`config.mk`:
```
export PLATFORM = ihp-sg13g2
export DESIGN_NAME = pc_fetch_reg
export DESIGN_NICKNAME = d
export VERILOG_FILES = /design/src/rtl/pc_fetch_reg.sv
export SDC_FILE = /design/constraint.sdc
export NUM_CORES = 1
export LEC_CHECK = 0
export ABC_AREA = 0
export ABC_CLOCK_PERIOD_IN_PS = 1400
export BUFFER_PORTS_ARGS = -buffer_cell sg13g2_buf_4
export CORE_MARGIN = 35
export CORE_UTILIZATION = 53
export DETAILED_ROUTE_END_ITERATION = 8
export MAX_ROUTING_LAYER = Metal4
export PLACE_DENSITY = 0.82
export SETUP_SLACK_MARGIN = 0.3
export SLEW_MARGIN = 40
export SYNTH_ARGS = -nofsm -noshare
export SYNTH_HDL_FRONTEND = slang
export SYNTH_SLANG_ARGS = --single-unit
export TNS_END_PERCENT = 20
```
`constraint.sdc`:
```
create_clock -name clk -period 1.4 [get_ports clk]
set_clock_uncertainty 0.1 [all_clocks]
set_input_delay 0.14 -clock clk [delete_from_list [all_inputs] [get_ports clk]]
set_output_delay 0.14 -clock clk [all_outputs]
set_load 0.02 [all_outputs]
```
`src/rtl/pc_fetch_reg.sv`:
```
// pc_fetch_reg: program-counter register for the fetch stage.
// Picks the next PC from add4_res, a branch target or a jump target.
// Holds PC on stall or IMEM backpressure, and buffers one redirect while no
// fetch is accepted. Supports halt and counts accepted fetches.
// Optional feature macro: PC_ALIGN_CHECK_EN. When it is defined, redirect
// targets are word-aligned and a sticky misalign flag is raised.
//
// Handshake: a fetch is accepted on a rising edge where fetch_valid=1,
// fetch_ready=1 and stall=0. fetch_valid does not depend on fetch_ready.
// pc_out stays stable while fetch_valid=1 and no accept happens.
module pc_fetch_reg #(
    parameter logic [31:0] RESET_VECTOR = 32'h0000_0000,
    parameter int          CNT_W        = 32
) (
    input  logic             clk,
    input  logic             rst_n,
    input  logic [31:0]      add4_res,
    output logic [31:0]      pc_out,
    output logic             fetch_valid,
    input  logic             fetch_ready,
    input  logic             stall,
    input  logic             branch_taken,
    input  logic [31:0]      branch_target,
    input  logic             jump,
    input  logic [31:0]      jump_target,
    input  logic             halt,
    output logic             halted,
    output logic [CNT_W-1:0] fetch_count,
    output logic             misalign,
    output logic [1:0]       dbg_state
);

    typedef enum logic [1:0] {
        ST_BOOT = 2'd0,
        ST_RUN  = 2'd1,
        ST_HALT = 2'd2
    } state_t;

    state_t      state;
    logic        pend_valid;
    logic [31:0] pend_target;
    logic        misalign_q;

    logic        accept;
    logic        live_redir;
    logic [31:0] live_target;
    logic        redir_use;
    logic [31:0] redir_target;
    logic [31:0] load_target;
    logic        target_bad;

    // Select the redirect source: a live jump wins over a live branch, and any
    // live redirect wins over a buffered one.
    always_comb begin
        accept       = fetch_valid & fetch_ready & ~stall;
        live_redir   = jump | branch_taken;
        live_target  = jump ? jump_target : branch_target;
        redir_use    = accept & (live_redir | pend_valid);
        redir_target = live_redir ? live_target : pend_target;
`ifdef PC_ALIGN_CHECK_EN
        load_target  = redir_target & ~32'h3;
        target_bad   = |redir_target[1:0];
`else
        load_target  = redir_target;
        target_bad   = 1'b0;
`endif
    end

    // FSM, PC register, pending redirect, fetch counter and sticky flag.
    always_ff @(posedge clk or negedge rst_n) begin
        if (!rst_n) begin
            state       <= ST_BOOT;
            pc_out      <= RESET_VECTOR;
            fetch_valid <= 1'b0;
            halted      <= 1'b0;
            fetch_count <= '0;
            pend_valid  <= 1'b0;
            pend_target <= 32'h0;
            misalign_q  <= 1'b0;
        end else begin
            case (state)
                ST_BOOT: begin
                    state       <= ST_RUN;
                    fetch_valid <= 1'b1;
                end
                ST_RUN: begin
                    if (accept) begin
                        pc_out      <= redir_use ? load_target : add4_res;
                        fetch_count <= fetch_count + {{(CNT_W-1){1'b0}}, 1'b1};
                        // Any accept consumes or supersedes the buffered redirect.
                        pend_valid  <= 1'b0;
                        if (redir_use && target_bad) begin
                            misalign_q <= 1'b1;
                        end
                    end else if (live_redir) begin
                        pend_valid  <= 1'b1;
                        pend_target <= live_target;
                    end
                    // The fetch in flight this cycle still completes; halting
                    // only stops further requests.
                    if (halt) begin
                        state       <= ST_HALT;
                        fetch_valid <= 1'b0;
                        halted      <= 1'b1;
                    end
                end
                ST_HALT: begin
                    fetch_valid <= 1'b0;
                    halted      <= 1'b1;
                end
                default: begin
                    state       <= ST_HALT;
                    fetch_valid <= 1'b0;
                    halted      <= 1'b1;
                end
            endcase
        end
    end

    assign misalign  = misalign_q;
    assign dbg_state = state;

endmodule

```
`ihp-sg13g2_excerpts/config.mk`:
```
# From ihp-sg13g2/config.mk (excerpt)
# A value set with ?= is a default, which the design's own settings replace.
export DONT_USE_CELLS += \
sg13g2_lgcp_1 \
sg13g2_sighold \
sg13g2_slgcp_1 \
sg13g2_dfrbp_2
export MIN_ROUTING_LAYER    ?= Metal2
export MAX_ROUTING_LAYER    ?= Metal5
```
`ihp-sg13g2_excerpts/tech.lef`:
```
# From ihp-sg13g2/lef/sg13g2_tech.lef (excerpt)
LAYER Metal2
  TYPE ROUTING ;
  DIRECTION VERTICAL ;
  PITCH 0.48 ;
  WIDTH 0.20 ;
END Metal2
LAYER Metal3
  TYPE ROUTING ;
  DIRECTION HORIZONTAL ;
  PITCH 0.42 ;
  WIDTH 0.20 ;
END Metal3
LAYER Metal4
  TYPE ROUTING ;
  DIRECTION VERTICAL ;
  PITCH 0.48 ;
  WIDTH 0.20 ;
END Metal4
LAYER Metal5
  TYPE ROUTING ;
  DIRECTION HORIZONTAL ;
  PITCH 0.42 ;
  WIDTH 0.20 ;
END Metal5
# From ihp-sg13g2/lef/sg13g2_stdcell.lef (excerpt)
SITE CoreSite
  CLASS CORE ;
  SIZE 0.48 BY 3.78 ;
END CoreSite
```
`ihp-sg13g2_excerpts/setRC.tcl`:
```
# From ihp-sg13g2/setRC.tcl (excerpt)
# kohm/um and pF/um, for estimates until the routed wires are extracted.
set_layer_rc -layer Metal2 -resistance 2.53519E-03 -capacitance 1.69121E-04
set_layer_rc -layer Metal3 -resistance 1.54329E-03 -capacitance 1.82832E-04
set_layer_rc -layer Metal4 -resistance 6.31424E-04 -capacitance 1.66454E-04
set_layer_rc -layer Metal5 -resistance 6.84051E-04 -capacitance 8.57431E-05
set_wire_rc -signal -resistance 2.07259E-03 -capacitance 1.73072E-04
set_wire_rc -clock -resistance 2.48603E-03 -capacitance 1.44812E-04
```
`ihp-sg13g2_excerpts/cells.lib`:
```
/* Parts of the Liberty data used for synthesis and timing (excerpt, values as in the source). It
   holds, for a selection of cell families, the type with the most total area after synthesis of the
   first run. It also covers part of the worst setup path after layout of the first run. Delay
   tables are given for some arcs of that path, cut to the rows and columns near its slews and
   loads. Of an arc's conditions, only those that set its delay on the path are kept. Everything
   else is left out. */
/* ihp-sg13g2/lib/sg13g2_stdcell_typ_1p20V_25C.lib */
library (sg13g2_stdcell_typ_1p20V_25C) {
  delay_model : table_lookup;
  capacitive_load_unit (1,pf);
  leakage_power_unit : "1pW";
  time_unit : "1ns";
  voltage_unit : "1V";
  nom_temperature : 25;
  nom_voltage : 1.2;
  operating_conditions (sg13g2_stdcell_typ_1p20V_25C) {
    process : 1;
    temperature : 25;
    voltage : 1.2;
  }
  lu_table_template (TIMING_DELAY_7x7ds1) {
    variable_1 : input_net_transition;
    variable_2 : total_output_net_capacitance;
  }
  cell (sg13g2_buf_8) {
    area : 23.5872;
    pin (X) {
      direction : "output";
      function : "A";
      timing () {
        related_pin : "A";
        timing_sense : positive_unate;
        timing_type : combinational;
        cell_fall (TIMING_DELAY_7x7ds1) {
          index_1 ("0.0186, 0.0966, 0.174");
          index_2 ("0.001, 0.1872");
          values ( \
            "0.0630408, 0.128584", \
            "0.100198, 0.166951", \
            "0.124937, 0.193854" \
          );
        }
      }
    }
    pin (A) {
      direction : "input";
      capacitance : 0.00856578;
    }
  }
  cell (sg13g2_dfrbpq_1) {
    area : 48.9888;
    cell_leakage_power : 510.516;
    pin (Q) {
      direction : "output";
      function : "IQ";
    }
    pin (CLK) {
      direction : "input";
      capacitance : 0.00276968;
    }
    pin (D) {
      direction : "input";
      capacitance : 0.00141962;
    }
    pin (RESET_B) {
      direction : "input";
      capacitance : 0.00508666;
    }
    ff (IQ,IQN) {
      clear : "RESET_B'";
      clocked_on : "CLK";
      next_state : "D";
    }
  }
  cell (sg13g2_dfrbpq_2) {
    area : 50.8032;
    pin (Q) {
      direction : "output";
      function : "IQ";
      timing () {
        related_pin : "CLK";
        timing_sense : non_unate;
        timing_type : rising_edge;
        cell_rise (TIMING_DELAY_7x7ds1) {
          index_1 ("0.0186, 0.0966, 0.174");
          index_2 ("0.001, 0.0468");
          values ( \
            "0.167479, 0.239245", \
            "0.205028, 0.276785", \
            "0.230715, 0.302456" \
          );
        }
      }
    }
    pin (CLK) {
      direction : "input";
      capacitance : 0.00277906;
    }
    pin (D) {
      direction : "input";
      capacitance : 0.00142328;
    }
    pin (RESET_B) {
      direction : "input";
      capacitance : 0.00513072;
    }
    ff (IQ,IQN) {
      clear : "RESET_B'";
      clocked_on : "CLK";
      next_state : "D";
    }
  }
  cell (sg13g2_nand2_1) {
    area : 7.2576;
    cell_leakage_power : 81.2456;
    pin (Y) {
      direction : "output";
      function : "!(A*B)";
    }
    pin (A) {
      direction : "input";
      capacitance : 0.00288593;
    }
    pin (B) {
      direction : "input";
      capacitance : 0.00297812;
    }
  }
  cell (sg13g2_nand4_1) {
    area : 10.8864;
    pin (Y) {
      direction : "output";
      function : "!(A*B*C*D)";
      timing () {
        related_pin : "C";
        timing_sense : negative_unate;
        timing_type : combinational;
        cell_fall (TIMING_DELAY_7x7ds1) {
          index_1 ("0.0186, 0.0966, 0.174");
          index_2 ("0.001, 0.0234, 0.039");
          values ( \
            "0.0791897, 0.257114, 0.379621", \
            "0.10484, 0.287102, 0.410026", \
            "0.122763, 0.31317, 0.436788" \
          );
        }
      }
    }
    pin (A) {
      direction : "input";
      capacitance : 0.00287103;
    }
    pin (B) {
      direction : "input";
      capacitance : 0.00301034;
    }
    pin (C) {
      direction : "input";
      capacitance : 0.00302907;
    }
    pin (D) {
      direction : "input";
      capacitance : 0.00299934;
    }
  }
  cell (sg13g2_nor3_1) {
    area : 9.072;
    cell_leakage_power : 95.0841;
    pin (Y) {
      direction : "output";
      function : "!(A+B+C)";
    }
    pin (A) {
      direction : "input";
      capacitance : 0.00301098;
    }
    pin (B) {
      direction : "input";
      capacitance : 0.00302226;
    }
    pin (C) {
      direction : "input";
      capacitance : 0.00289876;
    }
  }
  cell (sg13g2_nor3_2) {
    area : 16.3296;
    pin (Y) {
      direction : "output";
      function : "!(A+B+C)";
      timing () {
        related_pin : "B";
        timing_sense : negative_unate;
        timing_type : combinational;
        cell_rise (TIMING_DELAY_7x7ds1) {
          index_1 ("0.0186, 0.0966, 0.174");
          index_2 ("0.001, 0.0468");
          values ( \
            "0.0646975, 0.269395", \
            "0.0892436, 0.298488", \
            "0.103805, 0.324675" \
          );
        }
      }
    }
    pin (A) {
      direction : "input";
      capacitance : 0.00575969;
    }
    pin (B) {
      direction : "input";
      capacitance : 0.0057518;
    }
    pin (C) {
      direction : "input";
      capacitance : 0.00557185;
    }
  }
  cell (sg13g2_o21ai_1) {
    area : 9.072;
    cell_leakage_power : 126.64;
    pin (Y) {
      direction : "output";
      function : "!((A1+A2)*B1)";
    }
    pin (A1) {
      direction : "input";
      capacitance : 0.00337155;
    }
    pin (A2) {
      direction : "input";
      capacitance : 0.0033406;
    }
    pin (B1) {
      direction : "input";
      capacitance : 0.00320963;
    }
  }
  cell (sg13g2_or4_1) {
    area : 14.5152;
    pin (X) {
      direction : "output";
      function : "(A+B+C+D)";
      timing () {
        related_pin : "D";
        timing_sense : positive_unate;
        timing_type : combinational;
        cell_fall (TIMING_DELAY_7x7ds1) {
          index_1 ("0.174, 0.3294");
          index_2 ("0.001, 0.0234");
          values ( \
            "0.190548, 0.278023", \
            "0.228767, 0.317814" \
          );
        }
      }
    }
    pin (A) {
      direction : "input";
      capacitance : 0.00258785;
    }
    pin (B) {
      direction : "input";
      capacitance : 0.00249715;
    }
    pin (C) {
      direction : "input";
      capacitance : 0.00246439;
    }
    pin (D) {
      direction : "input";
      capacitance : 0.00238229;
    }
  }
  cell (sg13g2_xor2_1) {
    area : 14.5152;
    pin (X) {
      direction : "output";
      function : "(A^B)";
      timing () {
        related_pin : "B";
        timing_sense : positive_unate;
        timing_type : combinational;
        when : "!A";
        cell_rise (TIMING_DELAY_7x7ds1) {
          index_1 ("0.0966, 0.174");
          index_2 ("0.001, 0.0234");
          values ( \
            "0.106176, 0.236836", \
            "0.127468, 0.258204" \
          );
        }
      }
    }
    pin (A) {
      direction : "input";
      capacitance : 0.00574527;
    }
    pin (B) {
      direction : "input";
      capacitance : 0.00513561;
    }
  }
}
```
== Word-level counts from Yosys, hierarchy flattened ==
Cells that the tools add are included.
Widths: inputs -> output; s select.

* Register bits after elaboration: 101
* Input port bits: 103
* Output and inout port bits: 69
* Logic and storage cells: 38

* Add/subtract/negate cells: 1
* Equal/unequal tests: 3
* Muxes and demuxes: 11
* Bitwise gates (word level): 9
* Reductions and logical operators: 7

{| class="wikitable"
|+ Operators by type and width
! cell !! count
|-
| $mux 32 || 3
|-
| $add 32x1->32 const B || 1
|-
| $reduce_and 2->1 || 5
|-
| $pmux 2 s3 || 1
|-
| $mux 1 || 4
|-
| $not 1->1 || 4
|-
| $pmux 1 s2 || 2
|-
| $and 1x1->1 || 3
|-
| $eq 2x1->1 const B || 1
|-
| $eq 2x2->1 const B || 1
|-
| $logic_not 2->1 || 1
|-
| $mux 2 || 1
|-
| $ne 2x2->1 const B || 1
|-
| $or 1x1->1 || 2
|-
| $reduce_bool 2->1 || 1
|}

== Logic depth before layout (Yosys ltp) ==
Gate-level depths: netlist of the first run.

* Word-level depth: 4
* Gate-level depth with buffers: 8
* Mapped depth without buffers: 4

== Worst setup path after synthesis of the first run ==
No wires, ideal clock.

* Path kind: register to register
* Start: register fetch_count[1]
* End: register fetch_count[19]
* Setup time: 0.125 ns
* Data arrival time: 1.092 ns
* Data required time: 1.175 ns
* Slack: 0.083 ns
* Stages on the path, launching flop included: 7
* Path buffers: 2
* Period minus slack after synthesis: 1.317 ns
* Cell sequence: dfrbpq_1 -> nand4_1 -> or4_1 -> buf_8 -> buf_16 -> nor3_2 -> xor2_1

* Word-level cells in the longest chain between the ends: 1

{| class="wikitable"
|+ Ends and longest elaborated chain
! what !! RTL line !! source
|-
| start: declaration || 28 || <nowiki>output logic [CNT_W-1:0] fetch_count,</nowiki>
|-
| start signal: assignment || 89 || <nowiki>fetch_count <= fetch_count + {{(CNT_W-1){1'b0}}, 1'b1};</nowiki>
|-
| $add 32x1->32 || 89 ||
|}

No other way between the ends.
A chain may end at the register's enable or synchronous reset.

== Final worst setup path of the first run ==
* Start: register fetch_count[2]
* End: register fetch_count[21]

The elaborated chain is that of the path after synthesis.

== The excerpt's cells in the synthesized netlist of the first run ==
{| class="wikitable"
|+ Instances and area
! library cell !! count !! total area (um^2)
|-
| dfrbpq_1 || 101 || 4947.9
|-
| o21ai_1 || 95 || 861.8
|-
| nand2_1 || 102 || 740.3
|-
| nor3_1 || 37 || 335.7
|-
| xor2_1 || 16 || 232.2
|-
| nor3_2 || 7 || 114.3
|-
| nand4_1 || 8 || 87.1
|-
| buf_8 || 2 || 47.2
|-
| or4_1 || 2 || 29.0
|-
| other types (20) || 230 || 2180.9
|-
| total || 600 || 9576.4
|}

== Cell delays on the worst setup path of the routed design of the first run ==
Extracted parasitics: loads include the wires, and delays are computed at the effective capacitance, not at the whole load.

* Path kind: register to register
* Launch clock arrival: 0.3347 ns

{| class="wikitable"
|+ Arc by arc
! library cell !! timing arc !! edge in and out !! input wire delay (ns) !! slew at the input (ns) !! output load (pF) !! arc delay (ns) !! output arrival (ns)
|-
| dfrbpq_2 || CLK->Q || rise->rise || 0.0000 || 0.0367 || 0.0083 || 0.1876 || 0.5223
|-
| nand4_1 || C->Y || rise->fall || 0.0001 || 0.0319 || 0.0167 || 0.2084 || 0.7308
|-
| or4_1 || D->X || fall->fall || 0.0003 || 0.2098 || 0.0191 || 0.2699 || 1.0009
|-
| buf_8 || A->X || fall->fall || 0.0004 || 0.0981 || 0.0362 || 0.1132 || 1.1146
|-
| buf_8 || A->X || fall->fall || 0.0004 || 0.0307 || 0.0211 || 0.0759 || 1.1908
|-
| nor3_2 || B->Y || fall->rise || 0.0001 || 0.0235 || 0.0112 || 0.1120 || 1.3029
|-
| xor2_1 || B->X || rise->rise || 0.0002 || 0.1100 || 0.0050 || 0.1331 || 1.4362
|}

* Data arrival time: 1.4362 ns
* Data required time: 1.5066 ns
* Slack: 0.0703 ns

==> results of run 1 <==
[timing repair]
item                                   CTS  global route
endpoints found under the hold margin   56             1
resized for setup                       49            25
hold buffers                            55             1
setup endpoints to repair               95            88
pin swaps                               21            19
setup buffers                           16             7
[registers in the layout, indices dropped and copies added, names as in the netlist]
signal and count:
pc_out 32, fetch_valid 1, halted 1, dbg_state 2
fetch_count 32, pend_target 32, pend_valid 1
[layout make-up]
| type | instances | area, um^2 | share of cell area (%) |
|---|---|---|---|
| flip-flops and latches | 101 | 4980 | 34.7 |
| repair buffers | 338 | 4530 | 31.6 |
| multi-input cells | 444 | 4320 | 30.1 |
| clock buffers | 17 | 392 | 2.73 |
| clock inverters | 11 | 59.9 | 0.418 |
| inverters | 9 | 49.0 | 0.342 |
| tie cells | 1 | 7.26 | 0.0506 |
[cell usage after synthesis]
cell      count  area [um^2]
nand2_1     102          740
dfrbpq_1    101         4950
o21ai_1      95          862
nor2_1       37          269
nor3_1       37          336
nand2b_1     34          308
a21oi_1      32          290
and2_1       31          281
buf_1        31          225
xnor2_1      16          232
xor2_1       16          232
buf_2        10         90.7
inv_1         9         49.0
nand3_1       8         72.6
nand4_1       8         87.1
nor3_2        7          114
mux2_1        6          109
and3_1        4         50.8
nor4_2        3         65.3
buf_8         2         47.2
or3_1         2         25.4
or4_1         2         29.0
a21o_1        1         12.7
buf_16        1         45.4
buf_4         1         14.5
nand3b_1      1         12.7
nor2b_1       1         9.07
nor4_1        1         10.9
tielo         1         7.26
[path summary, 6_finish.rpt]
path,startpoint,slack (ns),to
max,fetch_count[2],0.07,fetch_count[21]
min reg2reg,fetch_count[31],0.18,fetch_count[31]
max in group asynchronous,rst_n,0.76,pend_target[7]
min,branch_target[25],0.02,pend_target[25]
max reg2reg,fetch_count[2],0.07,fetch_count[21]
min in group asynchronous,rst_n,0.04,pend_target[21]
[cells in the final DEF (no fill, tap or decap)]
master	synthesis	layout
nor4_2	3	3
or3_2	0	1
a21o_1	1	1
a21oi_1	32	32
buf_4	1	182
or4_1	2	2
buf_16	1	1
dfrbpq_2	0	16
nand2b_1	34	33
nor4_1	1	1
buf_8	2	28
nor2_2	0	4
xor2_1	16	16
o21ai_1	95	95
dlygate4sd3_1	0	56
nand3_1	8	8
tielo	1	1
and2_1	31	31
or3_1	2	1
buf_1	31	76
nor3_2	7	27
nand3b_1	1	1
nand2b_2	0	1
nor3_1	37	17
and3_2	0	1
inv_1	9	20
nand4_1	8	8
mux2_1	6	6
dfrbpq_1	101	85
buf_2	10	12
nor2b_2	0	1
nand2_1	102	102
and3_1	4	3
nor2_1	37	33
xnor2_1	16	16
[per-layer routing]
layer	part of all wire (%)	up-vias	wire length, um
Metal2	55	2649	16100
Metal1	-	2715	-
Metal3	40	179	11800
Metal4	4.2	0	1220
Metal5	0	-	0
[per-stage QoR]
step / std cells / setup WS (ns) / util (%)
6_report: 921 / 0.0703 / 83.3
5_1_grt: 921 / 0.0203 / 83.3
3_3_place_gp: 814 / 0.0251 / 71.7
2_1_floorplan: 600 / 0.185 / -
4_1_cts: 913 / 0.126 / 82.1
3_5_place_dp: 814 / -0.0567 / 71.7
[power by group]
group          switching [W]  total (W)  internal (W)
registers           0.000197    0.00480       0.00460
logic               0.000598    0.00123      0.000634
clock network       0.000741    0.00163      0.000886
[logic make-up after synthesis]
kind of cell    share of synthesized area [%]
buf+inv                                  4.93
mux                                      1.14
compound gates                           12.2
xor+xnor                                 4.85
other cells                            0.0758
simple gates                             25.2
flops                                    51.7
[worst max-delay path, stage by stage (launching register included)]
cell,delay (ns)
dfrbpq_2,0.19
nand4_1,0.21
or4_1,0.27
buf_8,0.11
buf_8,0.08
nor3_2,0.11
xor2_1,0.13
==> summary.md, run 1 <==
The flow ran to the end, but the final reports show violations. The checks that failed: max-fanout violations. Summed over all failing endpoints, the final setup total negative slack is 0 ns.

The worst-case reg-to-reg path depth is 6, and the full die area is 41800 um^2. In the global route stage, overall resource usage came out at 12.3%. The number of flip-flops and latches in the synthesized netlist was 101.

The count of cell types in the netlist is 29, and the area growth from synthesis to layout is 49.7%. Category of the worst setup path launch point: a flop. The run gives 5 as the number of iterations in the first detailed-routing pass.

The number of max-fanout violations in the final report is 1, and the slew at the pin closest to its max-slew limit is 0.250 ns. For this run, the register share of the synthesized area comes to 51.7%. The post-detailed-route via-to-cell ratio is 6.02, and the width of the die is 204 um. The detailed router finished its first iteration with 362 violations. For the endpoint required time on the critical path, the log shows 1.51 ns. The cell area reported after detailed placement was 12300 um^2; the Metal3 track demand over resource was 12.8%.

The core region is 17200 um^2. Via count of the first global-routing pass: 5619. The tools report the final setup violation count as 0.

The number of clock sinks seen by CTS was 101; the Metal2 usage was 23.4%. The clock period minus final worst setup slack came out at 1.33 ns. The worst setup path is of the flop to flop kind. The tap cell count was 0.

Setup repair after global routing could not meet its margin everywhere. The most congested layer reported by global routing is Metal2. Across all hold checks on the routed design, the worst slack comes to 0.0226 ns. Summed over all layers, the global routing overflow is 0. In this run the mean area of a mapped cell was 16.0 um^2.

The initialized floorplan defines 34 standard-cell rows. With fillers left out, the area of the finished cells amounts to 14300 um^2. The final weighted congestion in routability-driven placement was 0.700; the worst-case vdd ir drop was 7.52 mV. In the final design database the tool counted 1015 nets. Based on the critical path, the design can be clocked at up to 0.752 GHz. Summing over every cut layer, the via total after detailed routing is 5543.

The H-tree depth is 4, and the fraction of layout instances using a drive strength above 1 is 30.1%. The tools report the count of final max-slew check failures as 0. Across the run, the number of max-cap violations was 0. The tools report the maximum number of pins on one net before global-route repair as 17.

The number of buffers between clock root and the deepest sink was 2. TritonCTS built the clock tree. For this configuration, the core starts out at a cell density of 55.6%. The CTS buffer count came out at 17. The clock reaches the later pin of the worst-skew pair after 0.34 ns. For the number of warnings reported in the yosys synthesis log, the log shows 1. The final hold violation count is 0. The sort of element at the end of the critical path was a flop. The root buffer cell is buf_4. Synthesis produced a netlist with a net count of 703.

Global routing used 0.558% of the available Metal4 tracks. Of all nets on the critical path, the largest fanout is 5. The floorplan step set the die height to 204 um. The run gives 0.00766 W as the overall power. The analysis attributes to cell leakage a power of 329 nW.

The remaining antenna violation count is 0. For this run, design rule violations remaining after detail routing come to 0. Critical path data arrival time: 1.44 ns. The period utilization is 95.0%, and the I/O pin count is 172.

The cell count after synthesis was 600. The clock-pin slew on the worst setup and hold paths was 0.04 ns; the number of buffer cells added on primary ports was 170. For the wire length reported by the detailed router, the log shows 29000 um. After legalization and detailed placement, the total HPWL measured 21700 um.

The layout has 595 filler cells. The global-route wire length before repair is 42100 um, and the number of inserted diodes is 0. The number of antenna violations at the first check in global routing was 0; the power per cell area was 534 nW/um^2.

The tightest min-delay check is of the input pin to flop type. Number of cells traversed by the worst hold path: 5. Headroom to the max-slew limit came out at 90.0%. The post-synth design cell area is 9580 um^2. Dividing the detail-routed wire length by the instance count gives 31.5 um.
Note: power is estimated with default switching activity, not from simulation.
==> inputs of run 2 (changes only) <==
--- a/config.mk
+++ b/config.mk
@@ -13,6 +13,7 @@
 export DETAILED_ROUTE_END_ITERATION = 8
 export MAX_ROUTING_LAYER = Metal4
 export PLACE_DENSITY = 0.82
+export REMOVE_ABC_BUFFERS = 1
 export SETUP_SLACK_MARGIN = 0.3
 export SLEW_MARGIN = 40
 export SYNTH_ARGS = -nofsm -noshare
==> summary.md, run 2 (synthesized netlist as in run 1, its figures left out) <==
The post-route netlist has 29.9% of its cells at a drive strength greater than 1. Net switching is 20.2% of the power. At the pin with the least slew margin, the transition time is 0.250 ns. Setup repair after global routing could not meet its margin everywhere. For the via count of the first global-routing pass, the log shows 5608.

For this run, the slowest stage of the critical path takes 0.28 ns. For this design the total switching power over the nets is 0.00155 W. Global routing consumed, over all layers together, 12.7% of the routing resources. The number of antenna violations at the first check in global routing is 0, and the design area is 14700 um^2. At the end of the flow, the number of nets in the layout was 1031. The final hold violation count is 0. Buffers placed on the I/O ports in this run total 170. Dividing the detail-routed wire length by the instance count gives 32.1 um.

The pre-antenna-repair detailed-routing pass consisted of 5 iterations. The tools report the via count of the routed design as 5664. The largest registers in the layout are fetch_count x32, pc_out x32, pend_target x32. The top cell types in the final layout, fill and taps aside, are buf_4, nand2_1, o21ai_1. The die covers 41800 um^2. The global-route wire length before repair came out at 43300 um. At the worst endpoint, the required time is 1.51 ns. Setup violations remaining at the end of the flow were counted as 0. In the finished design, the share of the clock period the worst path needs comes to 93.0%. The run gives 17200 um^2 as the area of the core. The checks that failed: max-fanout violations. For the CTS buffer count, the log shows 17. The number of inserted diodes is 0. Along the worst path, the maximum fanout reaches 5. The largest individual stage delay along the critical path comes from the cell or4_1.

TritonCTS built the clock tree. Across the VDD grid, the largest voltage drop is 9.99 mV. The tools report the cell row count as 34. Routability-driven placement finished with a final weighted congestion of 0.723. The classification of the worst-slack hold path is input pin to flop.

The count of final max-slew check failures is 0, and the max-cap check violation count is 0. The internal portion of the total power is 0.00614 W. The worst setup path is of the flop to flop kind.

For the worst setup path, the data arrival time is 1.41 ns. Summing all placed instances gives a cell area of 12400 um^2. Dividing total power by cell area gives a power density of 524 nW/um^2. Setup total negative slack on the finished layout was measured at 0 ns. 172 I/O pins were placed. The clock reaches the later pin of the worst-skew pair after 0.34 ns. In this run, flip-flops and latches consume 62.6% of the power. For this run the aggregate overflow at the end of global routing stands at 0. The initial detailed-routing violation count came out at 490. Once the floorplan was initialized, standard cells occupied 55.6% of the core.

The clock network accounts for 21.2% of the total power. The maximum clock rate is 0.768 GHz. Clock tree synthesis selected as its root buffer the cell buf_4.

Width of the die: 204 um. The wire length reported by the detailed router is 30100 um, and the tap cell count is 0. STA classifies the critical path endpoint as a flop.

The clock passes through at most 2 buffers. The post-detailed-route via-to-cell ratio came out at 6.04. Leading cell type in the layout, fill and taps excluded: buf_4. Detailed placement ended at an HPWL of 21600 um. Family of cells with the greatest summed delay on the critical path: simple AND/OR/NAND/NOR gates. The area growth from synthesis to layout came out at 53.4%.

Summed over all cells, the static leakage comes to 320 nW. The maximum number of pins on one net before global-route repair was 17. For the residual DRC count, the log shows 0. The clock period minus final worst setup slack works out to 1.30 ns. The detail route stage leaves a number of antenna-violating nets equal to 0. Together, buffers and inverters on the worst path number 2. The signal on the critical path passes through nand4_1 > or4_1 > buf_1 > buf_4 > nor4_2 > xor2_1.

The number of max-fanout violations in the final report is 1, and the H-tree depth is 4. The worst setup path is launched from a flop. The vertical die dimension is 204 um.

The flow ran to the end, but the final reports show violations. The run gives 90.0% as the max-slew headroom at the worst pin. The tree built by TritonCTS fans out to 101 sinks.

Clock-pin slew was measured on the worst setup and hold paths at 0.04 ns. Combinational cells account for 16.2% of the total power.
==> run 2: cell types whose count changed in the layout (fill, tap and decap cells not counted), moves of 3 or more <==
cell | before | now
nand2_2 | 0 | 4
dfrbpq_2 | 16 | 13
buf_16 | 1 | 4
nand2_1 | 102 | 98
buf_1 | 76 | 82
nor3_1 | 17 | 20
buf_8 | 28 | 34
dlygate4sd3_1 | 56 | 59
buf_2 | 12 | 9
nor3_2 | 27 | 24
dfrbpq_1 | 85 | 88
==> run 2: stage by stage <==
step	setup slack, ns	hold slack [ns]	cells	power (W)	utilization (%)
6_report	0.0980	0.00143	937	0.00769	85.3
5_1_grt	0.0395	0.00418	937	0.00797	85.3
4_1_cts	0.126	0.0000571	917	0.00764	82.9
3_5_place_dp	-0.00363	0.178	817	0.00590	72.1
3_3_place_gp	0.0650	0.171	817	0.00584	72.1
2_1_floorplan	-0.487	0.137	555	0.00527	-
==> run 2: area by class of cell <==
type	count	area (um^2)
Multi-Input combinational cell	444	4320
Timing Repair Buffer	354	4890
Inverter	9	49.0
Clock inverter	11	59.9
Sequential cell	101	4970
Clock buffer	17	392
Fill cell	536	2530
Tie cell	1	7.26
==> run 2: what timing repair did <==
action,4_1_cts,5_1_grt
hold buffers,57,2
endpoints found under the hold margin,60,2
endpoints found under the setup margin,92,97
gates cloned,0,0
setup buffers,15,18
pin swaps,33,23
gates resized for setup,51,42
==> run 2: worst paths after layout <==
kind / startpoint / endpoint / slack, ns / cells past startpoint
max in group asynchronous: rst_n / pend_target[28] / 0.44 / 4
worst max-delay path: fetch_count[10] / fetch_count[17] / 0.1 / 6
worst min-delay path: jump_target[2] / pend_target[2] / 0.001 / 4
worst max register to register: fetch_count[10] / fetch_count[17] / 0.1 / 6
worst min register to register: fetch_count[31] / fetch_count[31] / 0.18 / 1
min in group asynchronous: rst_n / pend_target[0] / 0.32 / 2
==> run 2: per-layer routing <==
| layer | global-route usage [%] | part of all wire, % | vias up | wire length (um) |
|---|---|---|---|---|
| Metal4 | 0.382 | 5.6 | 0 | 1700 |
| Metal3 | 14.3 | 43 | 276 | 12900 |
| Metal5 | - | 0 | - | 0 |
| Metal2 | 23.1 | 51 | 2627 | 15500 |
| Metal1 | - | - | 2761 | - |
==> run 2: power by group through the flow <==
stage	sequential (W)	combinational (W)	clock, W
4_1_cts	0.00480	0.00119	0.00164
5_1_grt	0.00486	0.00135	0.00176
3_3_place_gp	0.00482	0.00102	0
3_5_place_dp	0.00484	0.00107	0
6_report	0.00482	0.00125	0.00163
2_1_floorplan	0.00486	0.000416	0
==> run 2: tightest hold or removal path, cell delays in order <==
cell	delay, ns
buf_4	0.06
and2_1	0.08
nor2_1	0.07
o21ai_1	0.06
==> inputs of run 3 (changes only) <==
--- a/config.mk
+++ b/config.mk
@@ -12,7 +12,7 @@
 export CORE_UTILIZATION = 53
 export DETAILED_ROUTE_END_ITERATION = 8
 export MAX_ROUTING_LAYER = Metal4
-export PLACE_DENSITY = 0.82
+export PLACE_DENSITY_LB_ADDON = 0.15
 export REMOVE_ABC_BUFFERS = 1
 export SETUP_SLACK_MARGIN = 0.3
 export SLEW_MARGIN = 40
==> summary.md, run 3 (synthesized netlist as in run 1, its figures left out) <==
The logs give 0 for the max-cap check violation count and 7.89 mV for the worst-case vdd ir drop. The clock period minus final worst setup slack is 1.33 ns, and the vertical die dimension is 204 um. The net switching share of the total power is 19.8%. After floorplanning, the core was sized to cover 17200 um^2.

The root buffer cell is buf_4. The power per cell area was 525 nW/um^2; the cell row count was 34. At the pin with the least slew margin, the transition time is 0.254 ns. The internal portion of the total power is 0.00612 W. The area growth from synthesis to layout is 51.9%.

The fraction of layout instances using a drive strength above 1 works out to 29.1%. In this run the tightest slew margin relative to its limit is 89.9%. The clock-pin slew on the worst setup and hold paths was 0.04 ns. The tools report the sort of element at the end of the critical path as a flop. The final reports fail on max-fanout violations. The worst reg-to-reg setup slack was 0.07 ns; the post-detailed-route via-to-cell ratio was 5.99. The tools report the number of buffers between clock root and the deepest sink as 2. The critical path data arrival time is 1.44 ns.

Walking the worst path, the cells encountered are nand4_1 > or4_1 > buf_8 > buf_16 > buf_1 > nor3_2 > xnor2_1. For this design the static power due to leakage is 319 nW. For this configuration, the core starts out at a cell density of 55.6%. Leaving out fill and tap cells, the most frequent cells in the layout are buf_4, nand2_1, o21ai_1. The routed wire length on Metal4 came out at 1090 um. The largest registers in the layout are fetch_count x32, pc_out x32, pend_target x32. For this run, the slowest stage of the critical path takes 0.29 ns. STA classifies the critical path startpoint as a flop. Based on the critical path, the design can be clocked at up to 0.749 GHz. TritonCTS built the clock tree. The clock group share of total power came out at 21.1%.

The slowest stage of the critical path is the or4_1 cell. Via count of the first global-routing pass: 5552. Detailed placement finished with a half-perimeter wire length of 21100 um. The total net switching power came out at 0.00151 W.

The mean routed wirelength per cell was 31.2 um; the final hold violation count was 0. The routed design uses 12200 um of Metal3 wire. The net count of the finished layout is 1031.

Data on the critical path is required at its endpoint by 1.50 ns. In the final routing, the length of wire on Metal2 measures 15900 um. The logs give 414 for the initial detailed-routing violation count and 1 for the number of max-fanout violations in the final report. Of all nets on the critical path, the largest fanout is 5. The number of buffer cells added on primary ports came out at 170. The flow inserted 0 tap cells.

The leading cell type in the layout, fill and taps excluded is buf_4. The tools report the global-route congestion overflow total as 0. The number of antenna diodes in the final layout is 0. The worst path uses 95.3% of the clock period. 172 I/O pins were placed. The classification of the worst-slack hold path was input pin to flop. For this run, the total global-route usage over all layers was measured as 12.1%.

The number of clock sinks seen by CTS was 101. The tools report the remaining antenna violation count as 0. The H-tree depth was 4; the via count of the routed design was 5609. Setup repair after global routing could not meet its margin everywhere.

Setup violations remaining at the end of the flow were counted as 0. The maximum number of pins on one net before global-route repair was 17; the full die area was 41800 um^2. The first global-routing pass estimated 41700 um of wire. On the final layout, the worst hold slack is 0.00960 ns. The width of the die was 204 um; the residual DRC count was 0. The flow ran to the end, but the final reports show violations. The logs give 63.0% for the portion of total power attributed to sequential cells and 0 ns for the setup total negative slack. By startpoint and endpoint, the worst setup path is classified as flop to flop. The wire length reported by the detailed router is 29200 um, and the logic gate share of total power is 15.9%.

The tools report the final weighted congestion in routability-driven placement as 0.694. The count of final max-slew check failures is 0, and the overall power is 0.00763 W. The number of iterations in the first detailed-routing pass is 5.

The tools report the number of antenna violations at the first check in global routing as 0. Clock latency on the worst-skew pair, taken at its later pin, is 0.33 ns. CTS buffer count: 17.
-- run 3: cell types whose count changed in the layout (fill, tap and decap cells not counted), sizes merged --
cell / change
buf: +5
dlygate4sd3: -5
-- run 3: per-stage QoR --
step           worst slack, ns  util, %  cell area, um^2  instances
2_1_floorplan           -0.487        -             9150        555
3_3_place_gp             0.118     71.9            12400        816
3_5_place_dp           -0.0189     71.9            12400        816
4_1_cts                 0.0941     81.1            14000        912
5_1_grt               -0.00989     84.5            14500        937
6_report                0.0658     84.5            14500        937
-- run 3: path summary, 6_finish.rpt --
check	cells past startpoint	start	to
min reg2reg	2	pend_target[0]	pend_target[0]
max	7	fetch_count[2]	fetch_count[29]
min in group asynchronous	2	rst_n	pend_target[4]
max in group asynchronous	4	rst_n	pend_target[24]
min	4	jump_target[6]	pend_target[6]
max reg2reg	7	fetch_count[2]	fetch_count[29]
-- run 3: power by group through the flow --
stage | logic [W] | clock network (W) | registers, W
2_1_floorplan | 0.000416 | 0 | 0.00486
3_3_place_gp | 0.00101 | 0 | 0.00482
3_5_place_dp | 0.00106 | 0 | 0.00483
4_1_cts | 0.00116 | 0.00163 | 0.00480
5_1_grt | 0.00133 | 0.00172 | 0.00484
6_report | 0.00121 | 0.00161 | 0.00480
-- run 3: layer usage --
| metal | vias up | share of wire (%) | GRT usage [%] |
|---|---|---|---|
| Metal1 | 2744 | - | - |
| Metal2 | 2662 | 54 | 22.4 |
| Metal3 | 203 | 42 | 13.4 |
| Metal4 | 0 | 3.7 | 0.0827 |
| Metal5 | - | 0 | - |
-- run 3: layout make-up --
class,instances,area [um^2]
tie cells,1,7.26
clock inverters,11,59.9
fillers,569,2670
repair buffers,354,4760
multi-input cells,444,4300
flip-flops and latches,101,4970
inverters,9,49.0
clock buffers,17,392
-- run 3: repair_timing --
| item | CTS | global route |
|---|---|---|
| resized for setup | 30 | 51 |
| endpoints found under the hold margin | 56 | 0 |
| setup endpoints to repair | 95 | 96 |
| pin swaps | 11 | 25 |
| hold buffers | 54 | 0 |
| setup buffers | 14 | 25 |
-- run 3: critical path: cells and delay by family (launching register included) --
kind	cells	cell delay [ns]
buffers and inverters	3	0.25
xor gates and xnor gates	1	0.11
and+or+nand+nor	3	0.53
DFF	1	0.20
